===== src/rtl/hazard_stall_unit_if.sv =====
// Pipeline-facing bundle of the hazard/stall unit: ID/EX hazard inputs, register
// enables toward the pipeline and the MEM/WB destination scoreboard.
interface hazard_stall_unit_if #(
    parameter int CNT_W = 16
);
    logic [4:0]       id_rs;
    logic [4:0]       id_rt;
    logic             id_uses_rs;
    logic             id_uses_rt;
    logic [4:0]       ex_rd;
    logic             ex_reg_write;
    logic             ex_mem_read;
    logic             ex_mem_write;
    logic             branch_taken;
    // Handshake: the access held in stage 4 (mem_access_q inside the unit) is the
    // valid side and dmem_ready is ready; the access completes, and the pipeline
    // advances, only on a cycle where both are high. Without a pending access,
    // dmem_ready is ignored.
    logic             dmem_ready;

    logic             pc_write;
    logic             ifid_write;
    logic             ifid_flush;
    logic             idex_bubble;
    logic             pipe_freeze;
    logic             memwb_bubble;
    logic [4:0]       mem_stage_rd;
    logic             mem_stage_rw;
    logic [4:0]       wb_stage_rd;
    logic             wb_stage_rw;
    logic             mem_timeout;
    logic [CNT_W-1:0] stall_cycles;
    logic             in_mem_wait;

    modport master (
        output id_rs, id_rt, id_uses_rs, id_uses_rt, ex_rd, ex_reg_write,
               ex_mem_read, ex_mem_write, branch_taken, dmem_ready,
        input  pc_write, ifid_write, ifid_flush, idex_bubble, pipe_freeze,
               memwb_bubble, mem_stage_rd, mem_stage_rw, wb_stage_rd,
               wb_stage_rw, mem_timeout, stall_cycles, in_mem_wait
    );

    modport slave (
        input  id_rs, id_rt, id_uses_rs, id_uses_rt, ex_rd, ex_reg_write,
               ex_mem_read, ex_mem_write, branch_taken, dmem_ready,
        output pc_write, ifid_write, ifid_flush, idex_bubble, pipe_freeze,
               memwb_bubble, mem_stage_rd, mem_stage_rw, wb_stage_rd,
               wb_stage_rw, mem_timeout, stall_cycles, in_mem_wait
    );
endinterface


===== src/rtl/hazard_stall_unit.sv =====
// Stall/bubble/flush control for load-use hazards, taken branches and slow data
// memory, plus the MEM/WB destination scoreboard used by the forwarding unit.
module hazard_stall_unit #(
    parameter int MEM_TIMEOUT = 64,
    parameter int CNT_W       = 16
) (
    input  logic               clk,
    input  logic               reset,
    hazard_stall_unit_if.slave hz
);
    typedef enum logic {RUN, MEM_WAIT} state_t;

    localparam int              WCW       = $clog2(MEM_TIMEOUT + 1);
    localparam logic [WCW-1:0]  WAIT_MAX  = WCW'(MEM_TIMEOUT);
    localparam logic [WCW-1:0]  WAIT_LAST = WCW'(MEM_TIMEOUT - 1);

    state_t           state, state_d;
    logic [WCW-1:0]   wait_cnt, wait_cnt_d;
    logic             mem_access_q;
    logic             idex_bubble_prev;
    logic [4:0]       mem_rd_q, wb_rd_q;
    logic             mem_rw_q, wb_rw_q;
    logic             timeout_q;
    logic [CNT_W-1:0] stall_q;

    logic lu, busy;
    logic pc_write, ifid_write, ifid_flush, idex_bubble, pipe_freeze, memwb_bubble;

    assign busy = mem_access_q & ~hz.dmem_ready;
    assign lu   = hz.ex_mem_read & hz.ex_reg_write & (hz.ex_rd != 5'd0) &
                  ((hz.id_uses_rs & (hz.ex_rd == hz.id_rs)) |
                   (hz.id_uses_rt & (hz.ex_rd == hz.id_rt)));

    // Outputs are forced low while reset is held so the pipeline never moves in reset.
    always_comb begin
        state_d      = state;
        wait_cnt_d   = wait_cnt;
        pc_write     = 1'b0;
        ifid_write   = 1'b0;
        ifid_flush   = 1'b0;
        idex_bubble  = 1'b0;
        pipe_freeze  = 1'b0;
        memwb_bubble = 1'b0;
        if (reset) begin
            if (busy) begin
                pipe_freeze  = 1'b1;
                memwb_bubble = 1'b1;
            end else if (hz.branch_taken) begin
                pc_write    = 1'b1;
                ifid_write  = 1'b1;
                ifid_flush  = 1'b1;
                idex_bubble = 1'b1;
            end else if (lu) begin
                idex_bubble = 1'b1;
            end else begin
                pc_write   = 1'b1;
                ifid_write = 1'b1;
            end
        end
        case (state)
            RUN: begin
                if (busy) begin
                    state_d    = MEM_WAIT;
                    wait_cnt_d = '0;
                end
            end
            MEM_WAIT: begin
                if (!busy) begin
                    state_d = RUN;
                end else if (wait_cnt != WAIT_MAX) begin
                    wait_cnt_d = wait_cnt + 1'b1;
                end
            end
            default: state_d = RUN;
        endcase
    end

    always_ff @(posedge clk or negedge reset) begin
        if (!reset) begin
            state            <= RUN;
            wait_cnt         <= '0;
            mem_access_q     <= 1'b0;
            idex_bubble_prev <= 1'b0;
            mem_rd_q         <= 5'd0;
            mem_rw_q         <= 1'b0;
            wb_rd_q          <= 5'd0;
            wb_rw_q          <= 1'b0;
            timeout_q        <= 1'b0;
            stall_q          <= '0;
        end else begin
            state    <= state_d;
            wait_cnt <= wait_cnt_d;
            if (state_d == MEM_WAIT && wait_cnt_d == WAIT_LAST) begin
                timeout_q <= 1'b1;
            end
            // A frozen pipeline keeps the bubble marker: EX still holds the same NOP.
            if (!busy) begin
                mem_access_q     <= (hz.ex_mem_read | hz.ex_mem_write) & ~idex_bubble_prev;
                idex_bubble_prev <= idex_bubble;
                mem_rd_q         <= idex_bubble_prev ? 5'd0 : hz.ex_rd;
                mem_rw_q         <= ~idex_bubble_prev & hz.ex_reg_write & (hz.ex_rd != 5'd0);
                wb_rd_q          <= mem_rd_q;
                wb_rw_q          <= mem_rw_q;
            end else begin
                wb_rd_q <= 5'd0;
                wb_rw_q <= 1'b0;
            end
            if (!pc_write && stall_q != {CNT_W{1'b1}}) begin
                stall_q <= stall_q + 1'b1;
            end
        end
    end

    assign hz.pc_write     = pc_write;
    assign hz.ifid_write   = ifid_write;
    assign hz.ifid_flush   = ifid_flush;
    assign hz.idex_bubble  = idex_bubble;
    assign hz.pipe_freeze  = pipe_freeze;
    assign hz.memwb_bubble = memwb_bubble;
    assign hz.mem_stage_rd = mem_rd_q;
    assign hz.mem_stage_rw = mem_rw_q;
    assign hz.wb_stage_rd  = wb_rd_q;
    assign hz.wb_stage_rw  = wb_rw_q;
    assign hz.mem_timeout  = timeout_q;
    assign hz.stall_cycles = stall_q;
    assign hz.in_mem_wait  = (state == MEM_WAIT);
endmodule

===== src/flat_wrapper.sv =====
// flat-port wrapper written by rule: the top's interface ports become plain ports
module hazard_stall_unit_flat 
#(
    parameter int MEM_TIMEOUT = 64,
    parameter int CNT_W       = 16
)
  (clk, reset, hz_id_rs, hz_id_rt, hz_id_uses_rs, hz_id_uses_rt, hz_ex_rd, hz_ex_reg_write, hz_ex_mem_read, hz_ex_mem_write, hz_branch_taken, hz_dmem_ready, hz_pc_write, hz_ifid_write, hz_ifid_flush, hz_idex_bubble, hz_pipe_freeze, hz_memwb_bubble, hz_mem_stage_rd, hz_mem_stage_rw, hz_wb_stage_rd, hz_wb_stage_rw, hz_mem_timeout, hz_stall_cycles, hz_in_mem_wait);
  hazard_stall_unit_if #(.CNT_W(CNT_W)) hz_i ();
  input  logic clk;
  input  logic reset;
  input wire logic [$bits(hz_i.id_rs)-1:0] hz_id_rs;
  input wire logic [$bits(hz_i.id_rt)-1:0] hz_id_rt;
  input wire logic [$bits(hz_i.id_uses_rs)-1:0] hz_id_uses_rs;
  input wire logic [$bits(hz_i.id_uses_rt)-1:0] hz_id_uses_rt;
  input wire logic [$bits(hz_i.ex_rd)-1:0] hz_ex_rd;
  input wire logic [$bits(hz_i.ex_reg_write)-1:0] hz_ex_reg_write;
  input wire logic [$bits(hz_i.ex_mem_read)-1:0] hz_ex_mem_read;
  input wire logic [$bits(hz_i.ex_mem_write)-1:0] hz_ex_mem_write;
  input wire logic [$bits(hz_i.branch_taken)-1:0] hz_branch_taken;
  input wire logic [$bits(hz_i.dmem_ready)-1:0] hz_dmem_ready;
  output wire logic [$bits(hz_i.pc_write)-1:0] hz_pc_write;
  output wire logic [$bits(hz_i.ifid_write)-1:0] hz_ifid_write;
  output wire logic [$bits(hz_i.ifid_flush)-1:0] hz_ifid_flush;
  output wire logic [$bits(hz_i.idex_bubble)-1:0] hz_idex_bubble;
  output wire logic [$bits(hz_i.pipe_freeze)-1:0] hz_pipe_freeze;
  output wire logic [$bits(hz_i.memwb_bubble)-1:0] hz_memwb_bubble;
  output wire logic [$bits(hz_i.mem_stage_rd)-1:0] hz_mem_stage_rd;
  output wire logic [$bits(hz_i.mem_stage_rw)-1:0] hz_mem_stage_rw;
  output wire logic [$bits(hz_i.wb_stage_rd)-1:0] hz_wb_stage_rd;
  output wire logic [$bits(hz_i.wb_stage_rw)-1:0] hz_wb_stage_rw;
  output wire logic [$bits(hz_i.mem_timeout)-1:0] hz_mem_timeout;
  output wire logic [$bits(hz_i.stall_cycles)-1:0] hz_stall_cycles;
  output wire logic [$bits(hz_i.in_mem_wait)-1:0] hz_in_mem_wait;
  assign hz_i.id_rs = hz_id_rs;
  assign hz_i.id_rt = hz_id_rt;
  assign hz_i.id_uses_rs = hz_id_uses_rs;
  assign hz_i.id_uses_rt = hz_id_uses_rt;
  assign hz_i.ex_rd = hz_ex_rd;
  assign hz_i.ex_reg_write = hz_ex_reg_write;
  assign hz_i.ex_mem_read = hz_ex_mem_read;
  assign hz_i.ex_mem_write = hz_ex_mem_write;
  assign hz_i.branch_taken = hz_branch_taken;
  assign hz_i.dmem_ready = hz_dmem_ready;
  assign hz_pc_write = hz_i.pc_write;
  assign hz_ifid_write = hz_i.ifid_write;
  assign hz_ifid_flush = hz_i.ifid_flush;
  assign hz_idex_bubble = hz_i.idex_bubble;
  assign hz_pipe_freeze = hz_i.pipe_freeze;
  assign hz_memwb_bubble = hz_i.memwb_bubble;
  assign hz_mem_stage_rd = hz_i.mem_stage_rd;
  assign hz_mem_stage_rw = hz_i.mem_stage_rw;
  assign hz_wb_stage_rd = hz_i.wb_stage_rd;
  assign hz_wb_stage_rw = hz_i.wb_stage_rw;
  assign hz_mem_timeout = hz_i.mem_timeout;
  assign hz_stall_cycles = hz_i.stall_cycles;
  assign hz_in_mem_wait = hz_i.in_mem_wait;
  hazard_stall_unit #(.MEM_TIMEOUT(MEM_TIMEOUT), .CNT_W(CNT_W)) u_core (.clk(clk), .reset(reset), .hz(hz_i));
endmodule

===== config.mk =====
export PLATFORM = asap7
export DESIGN_NAME = hazard_stall_unit_flat
export DESIGN_NICKNAME = d
export VERILOG_FILES = /design/src/rtl/hazard_stall_unit_if.sv /design/src/rtl/hazard_stall_unit.sv /design/src/flat_wrapper.sv
export SDC_FILE = /design/constraint.sdc
export NUM_CORES = 1
export LEC_CHECK = 0
export BUFFER_PORTS_ARGS = -buffer_cell BUFx3_ASAP7_75t_R
export CORE_UTILIZATION = 58
export CORNER = WC
export DETAILED_ROUTE_END_ITERATION = 6
export PLACE_DENSITY = 0.86
export SETUP_SLACK_MARGIN = 50.0
export SLEW_MARGIN = 20
export SYNTH_ARGS = -nofsm -noshare
export SYNTH_HDL_FRONTEND = slang
export SYNTH_SLANG_ARGS = --single-unit

===== constraint.sdc =====
# times in ps, capacitances in fF
create_clock -name clk -period 1295 [get_ports clk]
set_input_delay 259 -clock clk [delete_from_list [all_inputs] [get_ports clk]]
set_output_delay 259 -clock clk [all_outputs]
set_load 10 [all_outputs]

==> results of run 1 <==
-- placed cells by master, fill, tap and decap left out, types with 6 or more instances in the layout --
cell type	synthesis	final
AND2x2_ASAP7_75t_R	10	10
AND3x1_ASAP7_75t_R	16	16
AO21x1_ASAP7_75t_R	13	13
BUFx3_ASAP7_75t_R	0	59
DFFASRHQNx1_ASAP7_75t_R	39	39
INVx1_ASAP7_75t_R	42	42
OR3x1_ASAP7_75t_R	6	6
OR4x1_ASAP7_75t_R	11	11
OR5x1_ASAP7_75t_R	6	6
TIEHIx1_ASAP7_75t_R	1	39
XNOR2x1_ASAP7_75t_R	16	16
XNOR2x2_ASAP7_75t_R	7	7
-- layout make-up --
class / count / share of cell area, %
Clock buffer: 7 / 1.89
Multi-Input combinational cell: 119 / 34.1
Tie cell: 39 / 4.33
Timing Repair Buffer: 59 / 13.1
Inverter: 44 / 5.03
Sequential cell: 39 / 37.5
Clock inverter: 1 / 0.185
Tap cell: 52 / 3.85
-- synthesized netlist by cell type (all sizes together) --
library cell,n,area (µm²)
AND2,10,0.875
AND3,17,1.60
AND4,3,0.306
AND5,3,0.350
AO21,14,1.24
AO22,4,0.525
AO221,1,0.146
AO32,1,0.117
AOI21,1,0.117
BUF,9,1.04
DFFASRHQN,39,14.8
INV,44,1.98
NAND2,1,0.0875
NOR2,6,0.583
OA21,4,0.408
OA211,1,0.117
OA22,1,0.146
OAI21,1,0.117
OR2,4,0.350
OR3,7,0.627
OR4,11,1.12
OR5,6,0.700
TIEHI,1,0.0437
XNOR2,23,3.92
-- layer usage --
layer	wire length, µm	up-vias
M1	-	826
M6	0	0
M5	30	0
M7	0	-
M4	78	36
M2	188	1159
M3	265	182
-- stage by stage --
stage                     cells  setup slack, ps
after floorplan             250              491
after global placement      352              481
after detailed placement    352              479
after CTS                   360              478
after global routing        360              469
final                       360              477
-- final timing paths --
kind,end,slack (ps),depth (start not counted)
setup / recovery,hz_pc_write,477,7
hold / removal,u_core.hz.stall_cycles[4],93,1
setup reg to reg,u_core.hz.mem_timeout,792,7
hold reg to reg,u_core.hz.stall_cycles[4],93,1
max in group asynchronous,u_core.hz.stall_cycles[2],1040,1
min in group asynchronous,u_core.hz.mem_stage_rd[2],196,1
-- registers in the layout, summed over array words and instances (netlist names) --
register,flops
u_core.wait_cnt,7
u_core.idex_bubble_prev,1
u_core.hz.mem_stage_rd,5
u_core.mem_access_q,1
u_core.hz.wb_stage_rd,5
u_core.hz.wb_stage_rw,1
u_core.hz.mem_timeout,1
u_core.hz.in_mem_wait,1
u_core.hz.mem_stage_rw,1
u_core.hz.stall_cycles,16
-- critical path: stages --
cell and delay (ps):
BUFx3_ASAP7_75t_R 26, XNOR2x2_ASAP7_75t_R 54, AND2x2_ASAP7_75t_R 28, AO32x1_ASAP7_75t_R 49, AO21x2_ASAP7_75t_R 55, INVx4_ASAP7_75t_R 31, BUFx3_ASAP7_75t_R 54
-- where the power goes --
part / leakage, nW / internal [W] / switching [W]
combinational: 280 / 0.0000215 / 0.0000426
clock: 13.3 / 0.00000792 / 0.00000900
sequential: 90.9 / 0.0000352 / 0.00000784
total: 385 / 0.0000646 / 0.0000595
-- logic make-up (layout without fill, tap and decap cells) --
logic type / Yosys count / count (layout) / share of synthesized area (%)
other: 1 / 39 / 0.140
XOR/XNOR: 23 / 23 / 12.5
flip-flops: 39 / 39 / 47.2
buffers and inverters: 53 / 111 / 9.64
AND/OR/NAND/NOR: 68 / 68 / 21.1
AO/OA/AOI/OAI: 28 / 28 / 9.36
==> implementation parameters, run 1 <==
Parameter                              Value

Place
  IO Port Bufs    59
  Placer Congestion    0.547
  Placed cell area    38.6 µm²
  Half-perimeter wire length after detailed placement    436 µm

Worst hold path
  Hold Path Class    flop to flop
  Source of the worst hold timing path    u_core.hz.stall_cycles[4]

Route
  Detail Route Antenna Nets    0
  Vias    2203
  Average routed wire per standard cell    1.56 µm
  First-pass DRT Iterations    4
  Violation count after the first detailed-route iteration    52
  Vias per Instance    6.12
  Routed wire length    562 µm
  DRC    0

Yosys
  Count of mapped cells out of synthesis    212
  Avg Cell Area, Syn    0.148 µm²
  Post-synthesis cell area    31.3 µm²
  Proportion of synthesized chip area in sequential cells    47.2%
  Synth Warn #    1
  Number of different library cells in the post-synthesis netlist    32
  Flops & latches, synth    39

Clocking
  Maximum buffer depth of the clock tree    2
  TritonCTS clock tree    done
  Number of buffers added by the clock tree synthesis step    5
  CTS H-tree depth    2
  Clock root buffer master    BUFx2_ASAP7_75t_R
  Post-CTS Hold Fix Bufs    0
  Post-CTS sizing    0
  Clk slew on worst S/H paths    52 ps
  Setup fix buffers added after clock tree synthesis    0
  Clock latency reported for the late side of the worst-skew pair    80 ps
  Sink Count    39

STA
  Count of final max-slew check failures    0
  Minimum clock period after layout    818 ps
  Setup TNS    0 ps
  Minimum hold slack    92.6 ps
  Setup-failing EPs final    0
  Final Hold Viols    0
  RSZ-0062 raised after global routing    no
  Final critical-path share of the clock period    63.2%
  Transition time at the pin with the least slew margin    195 ps
  Clock Skews    8.47 ps
  Worst slew margin    39.1%
  Peak clock frequency supported by timing    1.22 GHz

Global route
  Combined global-route utilization of all metal layers    8.43%
  Number of global-route vias before repair    2148
  M2 track demand over resource in global routing    17.9%
  First-pass GRT wire length    957 µm
  Pin count of the biggest net entering global routing    44
  Overflow left after global routing    0
  Most heavily used metal layer in global routing    M2
  Global-route track usage on M4    4.31%
  M3 layer usage reported by global route    15.8%

Setup path
  Type of element launching the critical path    input pin
  Crit. Startpoint    hz_ex_rd[2]
  Startpoint-to-endpoint class of the critical path    input pin to output port
  Beginning of the worst register-to-register path    u_core.mem_access_q
  Required arrival time at the worst endpoint    1036 ps
  Top fanout value on the critical path    14
  Arrival time of data at the critical path endpoint    559 ps
  Worst Setup End Kind    output port

Cells and area
  Sequential standard cell area    14.8 µm²
  Final Net Count    331
  Layout overhead on the synthesized area    25.9%
  Final Instance Area    39.4 µm²
  Area of the multi-input gates    13.5 µm²
  Fraction of final layout cells sized beyond drive strength 1    32.5%
  Util after Layout    77.0%
  Inserted Diodes    0
  Number of fill cells in the layout    249

Die
  Die height    9.35 µm
  Effective utilization at floorplan    61.2%
  Number of rows in the core area    26
  Core Area    51.2 µm²
  I/O pin cnt    60
  Die area    87.3 µm²
  Die width    9.35 µm

Pwr
  Final Total Pwr    0.000124 W
  Largest voltage drop on the vdd net    0.938 mV
  Power density over the cells    3160 nW/µm²
  Leakage component of the power    385 nW

Run
  Maxcap violations    0

Outcome
  Run status    finished clean
(Power assumes the default switching activity.)
==> run 2, diff against run 1 <==
--- a/config.mk
+++ b/config.mk
@@ -5,11 +5,12 @@
 export SDC_FILE = /design/constraint.sdc
 export NUM_CORES = 1
 export LEC_CHECK = 0
+export ABC_AREA = 1
 export BUFFER_PORTS_ARGS = -buffer_cell BUFx3_ASAP7_75t_R
-export CORE_UTILIZATION = 58
+export CORE_UTILIZATION = 57
 export CORNER = WC
 export DETAILED_ROUTE_END_ITERATION = 6
-export PLACE_DENSITY = 0.86
+export PLACE_DENSITY = 0.83
 export SETUP_SLACK_MARGIN = 50.0
 export SLEW_MARGIN = 20
 export SYNTH_ARGS = -nofsm -noshare
==> constraint.sdc (replaced) <==
# times in ps, capacitances in fF
create_clock -name clk -period 790 [get_ports clk]
set_input_delay 158 -clock clk [delete_from_list [all_inputs] [get_ports clk]]
set_output_delay 158 -clock clk [all_outputs]
set_load 10 [all_outputs]
==> run 2 against run 1 <==
- worst setup slack got worse by 300 ps
- flip-flop and latch count unchanged
- via count increased by 20%
- wire length increased by 25%
- die area increased by 24%
- cell count increased by 23%
- core utilization decreased by 6.6 points
- clock power increased by 31%
- non-clock buffer count increased by 2
- combinational power decreased by 9.5%
- critical path type is now flop to output port
- largest cell class is now multi-input combinational cells
==> implementation parameters, run 2 <==
Parameter                              Value

Route
  Vias per Instance    5.98
  DRC    0
  First-pass DRT Iterations    3
  Routed wire length    700 µm
  Average routed wire per standard cell    1.58 µm
  Vias    2642
  Violation count after the first detailed-route iteration    67
  Sum of routed wire segments on M2    240 µm
  Routed wl M4    66 µm
  Detail Route Antenna Nets    0
  M3 routed wirelength    370 µm

Setup path
  Beginning of the worst register-to-register path    u_core.mem_access_q
  Crit path max-delay family    flip-flops
  Logic depth of the worst register-to-register path    8
  Total buffers and inverters traversed by the critical path    3
  Startpoint-to-endpoint class of the critical path    flop to output port
  Required arrival time at the worst endpoint    632 ps
  Delay of the slowest cell on the worst path    120 ps
  Slowest stage cell, crit path    DFFASRHQNx1_ASAP7_75t_R
  Type of element launching the critical path    flop
  Worst Setup End Kind    output port
  Reg2reg end    u_core.hz.stall_cycles[3]
  Arrival time of data at the critical path endpoint    454 ps
  Chain of cells forming the critical path    NOR2x2, INVx2, AND2x2, INVx1, AOI21x1, BUFx3
  Top fanout value on the critical path    16
  Register-to-Register Setup Slack    294 ps

STA
  Count of final max-slew check failures    0
  Final Hold Viols    0
  Final critical-path share of the clock period    77.4%
  Clock Skews    9.91 ps
  Minimum hold slack    72.6 ps
  Setup-failing EPs final    0
  Setup TNS    0 ps
  Transition time at the pin with the least slew margin    147 ps
  Peak clock frequency supported by timing    1.63 GHz
  RSZ-0062 raised after global routing    no
  Minimum clock period after layout    612 ps
  Worst slew margin    54.1%

Place
  Half-perimeter wire length after detailed placement    573 µm
  Total placed cells including tap cells    434
  Placer Congestion    0.522
  IO Port Bufs    59

Yosys
  Largest cells by area after synthesis    DFFASRHQNx1_ASAP7_75t_R, OAI21x1_ASAP7_75t_R, INVx1_ASAP7_75t_R
  Cell taking the most area after synthesis    DFFASRHQNx1_ASAP7_75t_R
  Commonest cells in the netlist    INVx1_ASAP7_75t_R, DFFASRHQNx1_ASAP7_75t_R, OAI21x1_ASAP7_75t_R, NAND2x1_ASAP7_75t_R, NOR2x1_ASAP7_75t_R
  Count of mapped cells out of synthesis    292
  Top cell type's share of synthesized area    36.9%
  Proportion of synthesized chip area in sequential cells    36.9%
  Proportion of register bits with asynchronous set or reset after synthesis    100%
  Flops & latches, synth    39
  Synth Warn #    1
  Avg Cell Area, Syn    0.137 µm²
  Count leader, synth    INVx1_ASAP7_75t_R
  Post-synthesis cell area    40.1 µm²
  Most used flip-flop cell after synthesis    DFFASRHQNx1_ASAP7_75t_R
  Number of different library cells in the post-synthesis netlist    30

Cells and area
  Final Net Count    405
  Commonest cells after routing, fill and taps aside    INVx1_ASAP7_75t_R, BUFx3_ASAP7_75t_R, DFFASRHQNx1_ASAP7_75t_R, TIEHIx1_ASAP7_75t_R, OAI21x1_ASAP7_75t_R
  Layout overhead on the synthesized area    18.3%
  Inserted Diodes    0
  Fraction of final layout cells sized beyond drive strength 1    29.8%
  Number of cells in the finished layout apart from fillers    442
  Max FFs per register    16

Clocking
  TritonCTS clock tree    done
  Clock root buffer master    BUFx2_ASAP7_75t_R
  Maximum buffer depth of the clock tree    2
  Post-CTS sizing    0
  Clk slew on worst S/H paths    59 ps
  Clock latency reported for the late side of the worst-skew pair    81 ps
  Sink Count    39
  Setup fix buffers added after clock tree synthesis    0
  CTS H-tree depth    2
  Number of buffers added by the clock tree synthesis step    5
  Post-CTS Hold Fix Bufs    0

Die
  Core Area    67.4 µm²
  Die area    108 µm²
  Die height    10.4 µm
  Number of rows in the core area    30
  Die width    10.4 µm
  I/O pin cnt    60
  Effective utilization at floorplan    59.5%

Global route
  First-pass GRT wire length    1190 µm
  Number of global-route vias before repair    2620
  Overflow left after global routing    0
  Pin count of the biggest net entering global routing    23
  Combined global-route utilization of all metal layers    8.42%

Worst hold path
  Hold Path Class    input pin to asynchronous set/reset pin

Run
  Maxcap violations    0

Outcome
  Run status    finished clean

Pwr
  Leakage component of the power    480 nW
  Largest voltage drop on the vdd net    0.859 mV
  Power density over the cells    2650 nW/µm²
[run 2: cell families after synthesis]
| family | count (synthesis) | synth area share [%] |
|---|---|---|
| buffers and inverters | 85 | 12.7 |
| XOR/XNOR | 18 | 7.27 |
| AO/OA/AOI/OAI | 65 | 18.7 |
| other | 1 | 0.109 |
| AND/OR/NAND/NOR | 84 | 24.4 |
| flip-flops | 39 | 36.9 |
[run 2: through the flow]
stage          util [%]  worst slack [ps]  power [W]  area (µm²)
2_1_floorplan         -               184  0.0000939        41.8
3_3_place_gp       69.6               210   0.000104        46.9
3_5_place_dp       69.6               207   0.000105        46.9
4_1_cts            70.5               175   0.000126        47.5
5_1_grt            70.5               159   0.000130        47.5
6_report           70.5               178   0.000126        47.5
[run 2: area by class of cell]
cell class              count  area, µm²
flip-flops and latches     39       14.8
clock buffers               6      0.437
well taps                  60       1.75
multi-input cells         167       20.2
fillers                   391       19.9
repair buffers             61       5.31
inverters                  68       3.13
clock inverters             2      0.146
tie cells                  39       1.71
[run 2: per-layer routing]
layer	track usage, %	vias to the layer above	part of all wire (%)
M1	-	1033	-
M2	16.8	1428	34
M3	18.1	147	53
M4	3.50	34	9.4
M5	2.44	0	3.3
M6	0	0	0
M7	0	-	0
[run 2: how the worst max path moves through the flow]
stage / startpoint / to / cells after the start
after floorplan: hz_ex_rd[2] / hz_pc_write / 10
after global routing: u_core.mem_access_q / hz_pc_write / 6
after detailed placement: hz_dmem_ready / hz_pc_write / 7
after global placement: hz_dmem_ready / hz_pc_write / 7
after CTS: u_core.mem_access_q / hz_pc_write / 6
final: u_core.mem_access_q / hz_pc_write / 6
[run 2: power by group]
part / switching [W] / internal, W / leakage, nW
sequential: 0.00000680 / 0.0000385 / 81.3
combinational: 0.0000387 / 0.0000192 / 391
clock: 0.0000152 / 0.00000691 / 7.78
total: 0.0000607 / 0.0000646 / 480
[run 2: worst register-to-register path, stage delays in order, from the launching register on]
cell	delay [ps]
DFFASRHQNx1_ASAP7_75t_R	113
NOR2x2_ASAP7_75t_R	65
INVx2_ASAP7_75t_R	43
AND2x2_ASAP7_75t_R	46
INVx1_ASAP7_75t_R	18
AOI21x1_ASAP7_75t_R	29
BUFx2_ASAP7_75t_R	92
OAI21x1_ASAP7_75t_R	40
OAI21x1_ASAP7_75t_R	17
==> run 3, diff against run 2 <==
--- a/config.mk
+++ b/config.mk
@@ -7,10 +7,10 @@
 export LEC_CHECK = 0
 export ABC_AREA = 1
 export BUFFER_PORTS_ARGS = -buffer_cell BUFx3_ASAP7_75t_R
-export CORE_UTILIZATION = 57
+export CORE_UTILIZATION = 51
 export CORNER = WC
 export DETAILED_ROUTE_END_ITERATION = 6
-export PLACE_DENSITY = 0.83
+export PLACE_DENSITY = 0.78
 export SETUP_SLACK_MARGIN = 50.0
 export SLEW_MARGIN = 20
 export SYNTH_ARGS = -nofsm -noshare
==> constraint.sdc (replaced) <==
# times in ps, capacitances in fF
create_clock -name clk -period 560 [get_ports clk]
set_input_delay 112 -clock clk [delete_from_list [all_inputs] [get_ports clk]]
set_output_delay 112 -clock clk [all_outputs]
set_load 10 [all_outputs]
==> run 3 against run 2 <==
- flip-flop and latch count stayed put
- critical endpoint is now hz_idex_bubble
- critical path type unchanged
- global-route usage is 0.51 points lower
- design area is 2.0% higher
==> implementation parameters, run 3 (synthesis gave the netlist of run 2 again) <==
Parameter                              Value

Global route
  Pin count of the biggest net entering global routing    30
  Combined global-route utilization of all metal layers    7.92%
  Overflow left after global routing    0
  First-pass GRT wire length    1230 µm
  Number of global-route vias before repair    2673

Die
  Number of rows in the core area    32
  I/O pin cnt    60
  Die height    10.9 µm
  Effective utilization at floorplan    52.7%
  Core Area    76.0 µm²
  Die width    10.9 µm
  Die area    118 µm²

Cells and area
  Final Net Count    411
  Layout overhead on the synthesized area    20.6%
  Max FFs per register    16
  Commonest cells after routing, fill and taps aside    INVx1_ASAP7_75t_R, BUFx3_ASAP7_75t_R, DFFASRHQNx1_ASAP7_75t_R, TIEHIx1_ASAP7_75t_R, OAI21x1_ASAP7_75t_R
  Inserted Diodes    0
  Most common cell after layout, fill and taps aside    INVx1_ASAP7_75t_R
  Fraction of final layout cells sized beyond drive strength 1    30.9%

Clocking
  CTS H-tree depth    2
  Clock latency reported for the late side of the worst-skew pair    80 ps
  Clk slew on worst S/H paths    56 ps
  Sink Count    39
  Maximum buffer depth of the clock tree    2
  Number of buffers added by the clock tree synthesis step    5
  Clock root buffer master    BUFx2_ASAP7_75t_R
  TritonCTS clock tree    done

Place
  Post-placement setup slack    40.3 ps
  Half-perimeter wire length after detailed placement    576 µm
  Placer Congestion    0.534
  IO Port Bufs    59

Route
  Vias    2747
  Violation count after the first detailed-route iteration    40
  Average routed wire per standard cell    1.60 µm
  Routed wire length    724 µm
  DRC    0
  Detail Route Antenna Nets    0
  Vias per Instance    6.08
  First-pass DRT Iterations    2

STA
  Transition time at the pin with the least slew margin    193 ps
  Count of final max-slew check failures    0
  Peak clock frequency supported by timing    2.04 GHz
  Clock Skews    7.75 ps
  Final worst setup slack    70.0 ps
  Final critical-path share of the clock period    87.5%
  Minimum clock period after layout    490 ps
  Worst slew margin    39.8%
  Setup-failing EPs final    0
  Setup TNS    0 ps
  RSZ-0062 raised after global routing    no
  Final Hold Viols    0

Pwr
  Power density over the cells    3800 nW/µm²
  Leakage component of the power    497 nW
  Final Total Pwr    0.000184 W
  Largest voltage drop on the vdd net    1.29 mV

Setup path
  Reg2reg end    u_core.hz.stall_cycles[2]
  Arrival time of data at the critical path endpoint    378 ps
  Required arrival time at the worst endpoint    448 ps
  Top fanout value on the critical path    5
  Beginning of the worst register-to-register path    u_core.hz.stall_cycles[0]
  Startpoint-to-endpoint class of the critical path    flop to output port
  Type of element launching the critical path    flop
  Logic depth of the worst register-to-register path    7
  Worst Setup End Kind    output port
  Crit. Startpoint    u_core.mem_access_q
  Register-to-Register Setup Slack    91 ps

Run
  Maxcap violations    0

Worst hold path
  Hold Path Class    input pin to asynchronous set/reset pin

Outcome
  Run status    finished clean
[run 3: changes by cell type in the layout (fill, tap and decap cells not counted), sizes merged]
cell | before | now
BUF | 67 | 75
INV | 70 | 68
[run 3: repair_timing]
| item | CTS | global route |
|---|---|---|
| hold buffers | 0 | 0 |
| endpoints found under the hold margin | 0 | 0 |
| setup buffers | 3 | 2 |
| pin swaps | 1 | 1 |
| setup endpoints to repair | 3 | 3 |
| resized for setup | 5 | 3 |
[run 3: worst max-delay path, stage by stage (launching register included)]
cell and delay (ps):
DFFASRHQNx1_ASAP7_75t_R 109, NOR2x2_ASAP7_75t_R 31, INVx3_ASAP7_75t_R 21, AND3x1_ASAP7_75t_R 52
AO21x1_ASAP7_75t_R 42, BUFx6f_ASAP7_75t_R 41
[run 3: worst max-delay path by stage]
stage                                      endpoint  slack, ps  depth (start not counted)
final                                hz_idex_bubble         70                          5
after global routing                 hz_idex_bubble         51                          5
after CTS                            hz_idex_bubble         57                          5
after detailed placement  u_core.hz.stall_cycles[2]         40                         11
after global placement    u_core.hz.stall_cycles[5]         52                         11
after floorplan                         hz_pc_write         58                         10
[run 3: per-layer routing]
layer	track usage [%]	vias to the layer above	share of wire (%)	routed length, µm
M7	0	-	0	0
M2	16.6	1487	34	245
M5	2.50	0	3.5	25
M6	0	0	0	0
M4	3.24	31	12	84
M3	16.3	182	51	367
M1	-	1047	-	-
[run 3: layout make-up]
type / count / area, µm²
clock buffers: 8 / 0.714
fillers: 421 / 27.7
inverters: 68 / 3.15
multi-input cells: 167 / 20.3
flip-flops and latches: 39 / 14.8
well taps: 64 / 1.87
tie cells: 39 / 1.71
repair buffers: 67 / 5.92
[run 3: where the power goes]
part / internal [W] / total [W] / switching, W
combinational: 0.0000283 / 0.0000838 / 0.0000551
sequential: 0.0000542 / 0.0000638 / 0.00000949
clock: 0.0000157 / 0.0000364 / 0.0000207
total: 0.0000982 / 0.000184 / 0.0000853
[run 3: stage by stage]
stage	cells	utilization, %	hold WS (ps)	instance area (µm²)
after floorplan	330	-	77.9	41.8
after global placement	439	61.9	81.4	47.1
after detailed placement	439	61.9	81.7	47.1
after CTS	450	63.3	16.9	48.1
after global routing	452	63.6	11.1	48.4
final	452	63.6	18.3	48.4
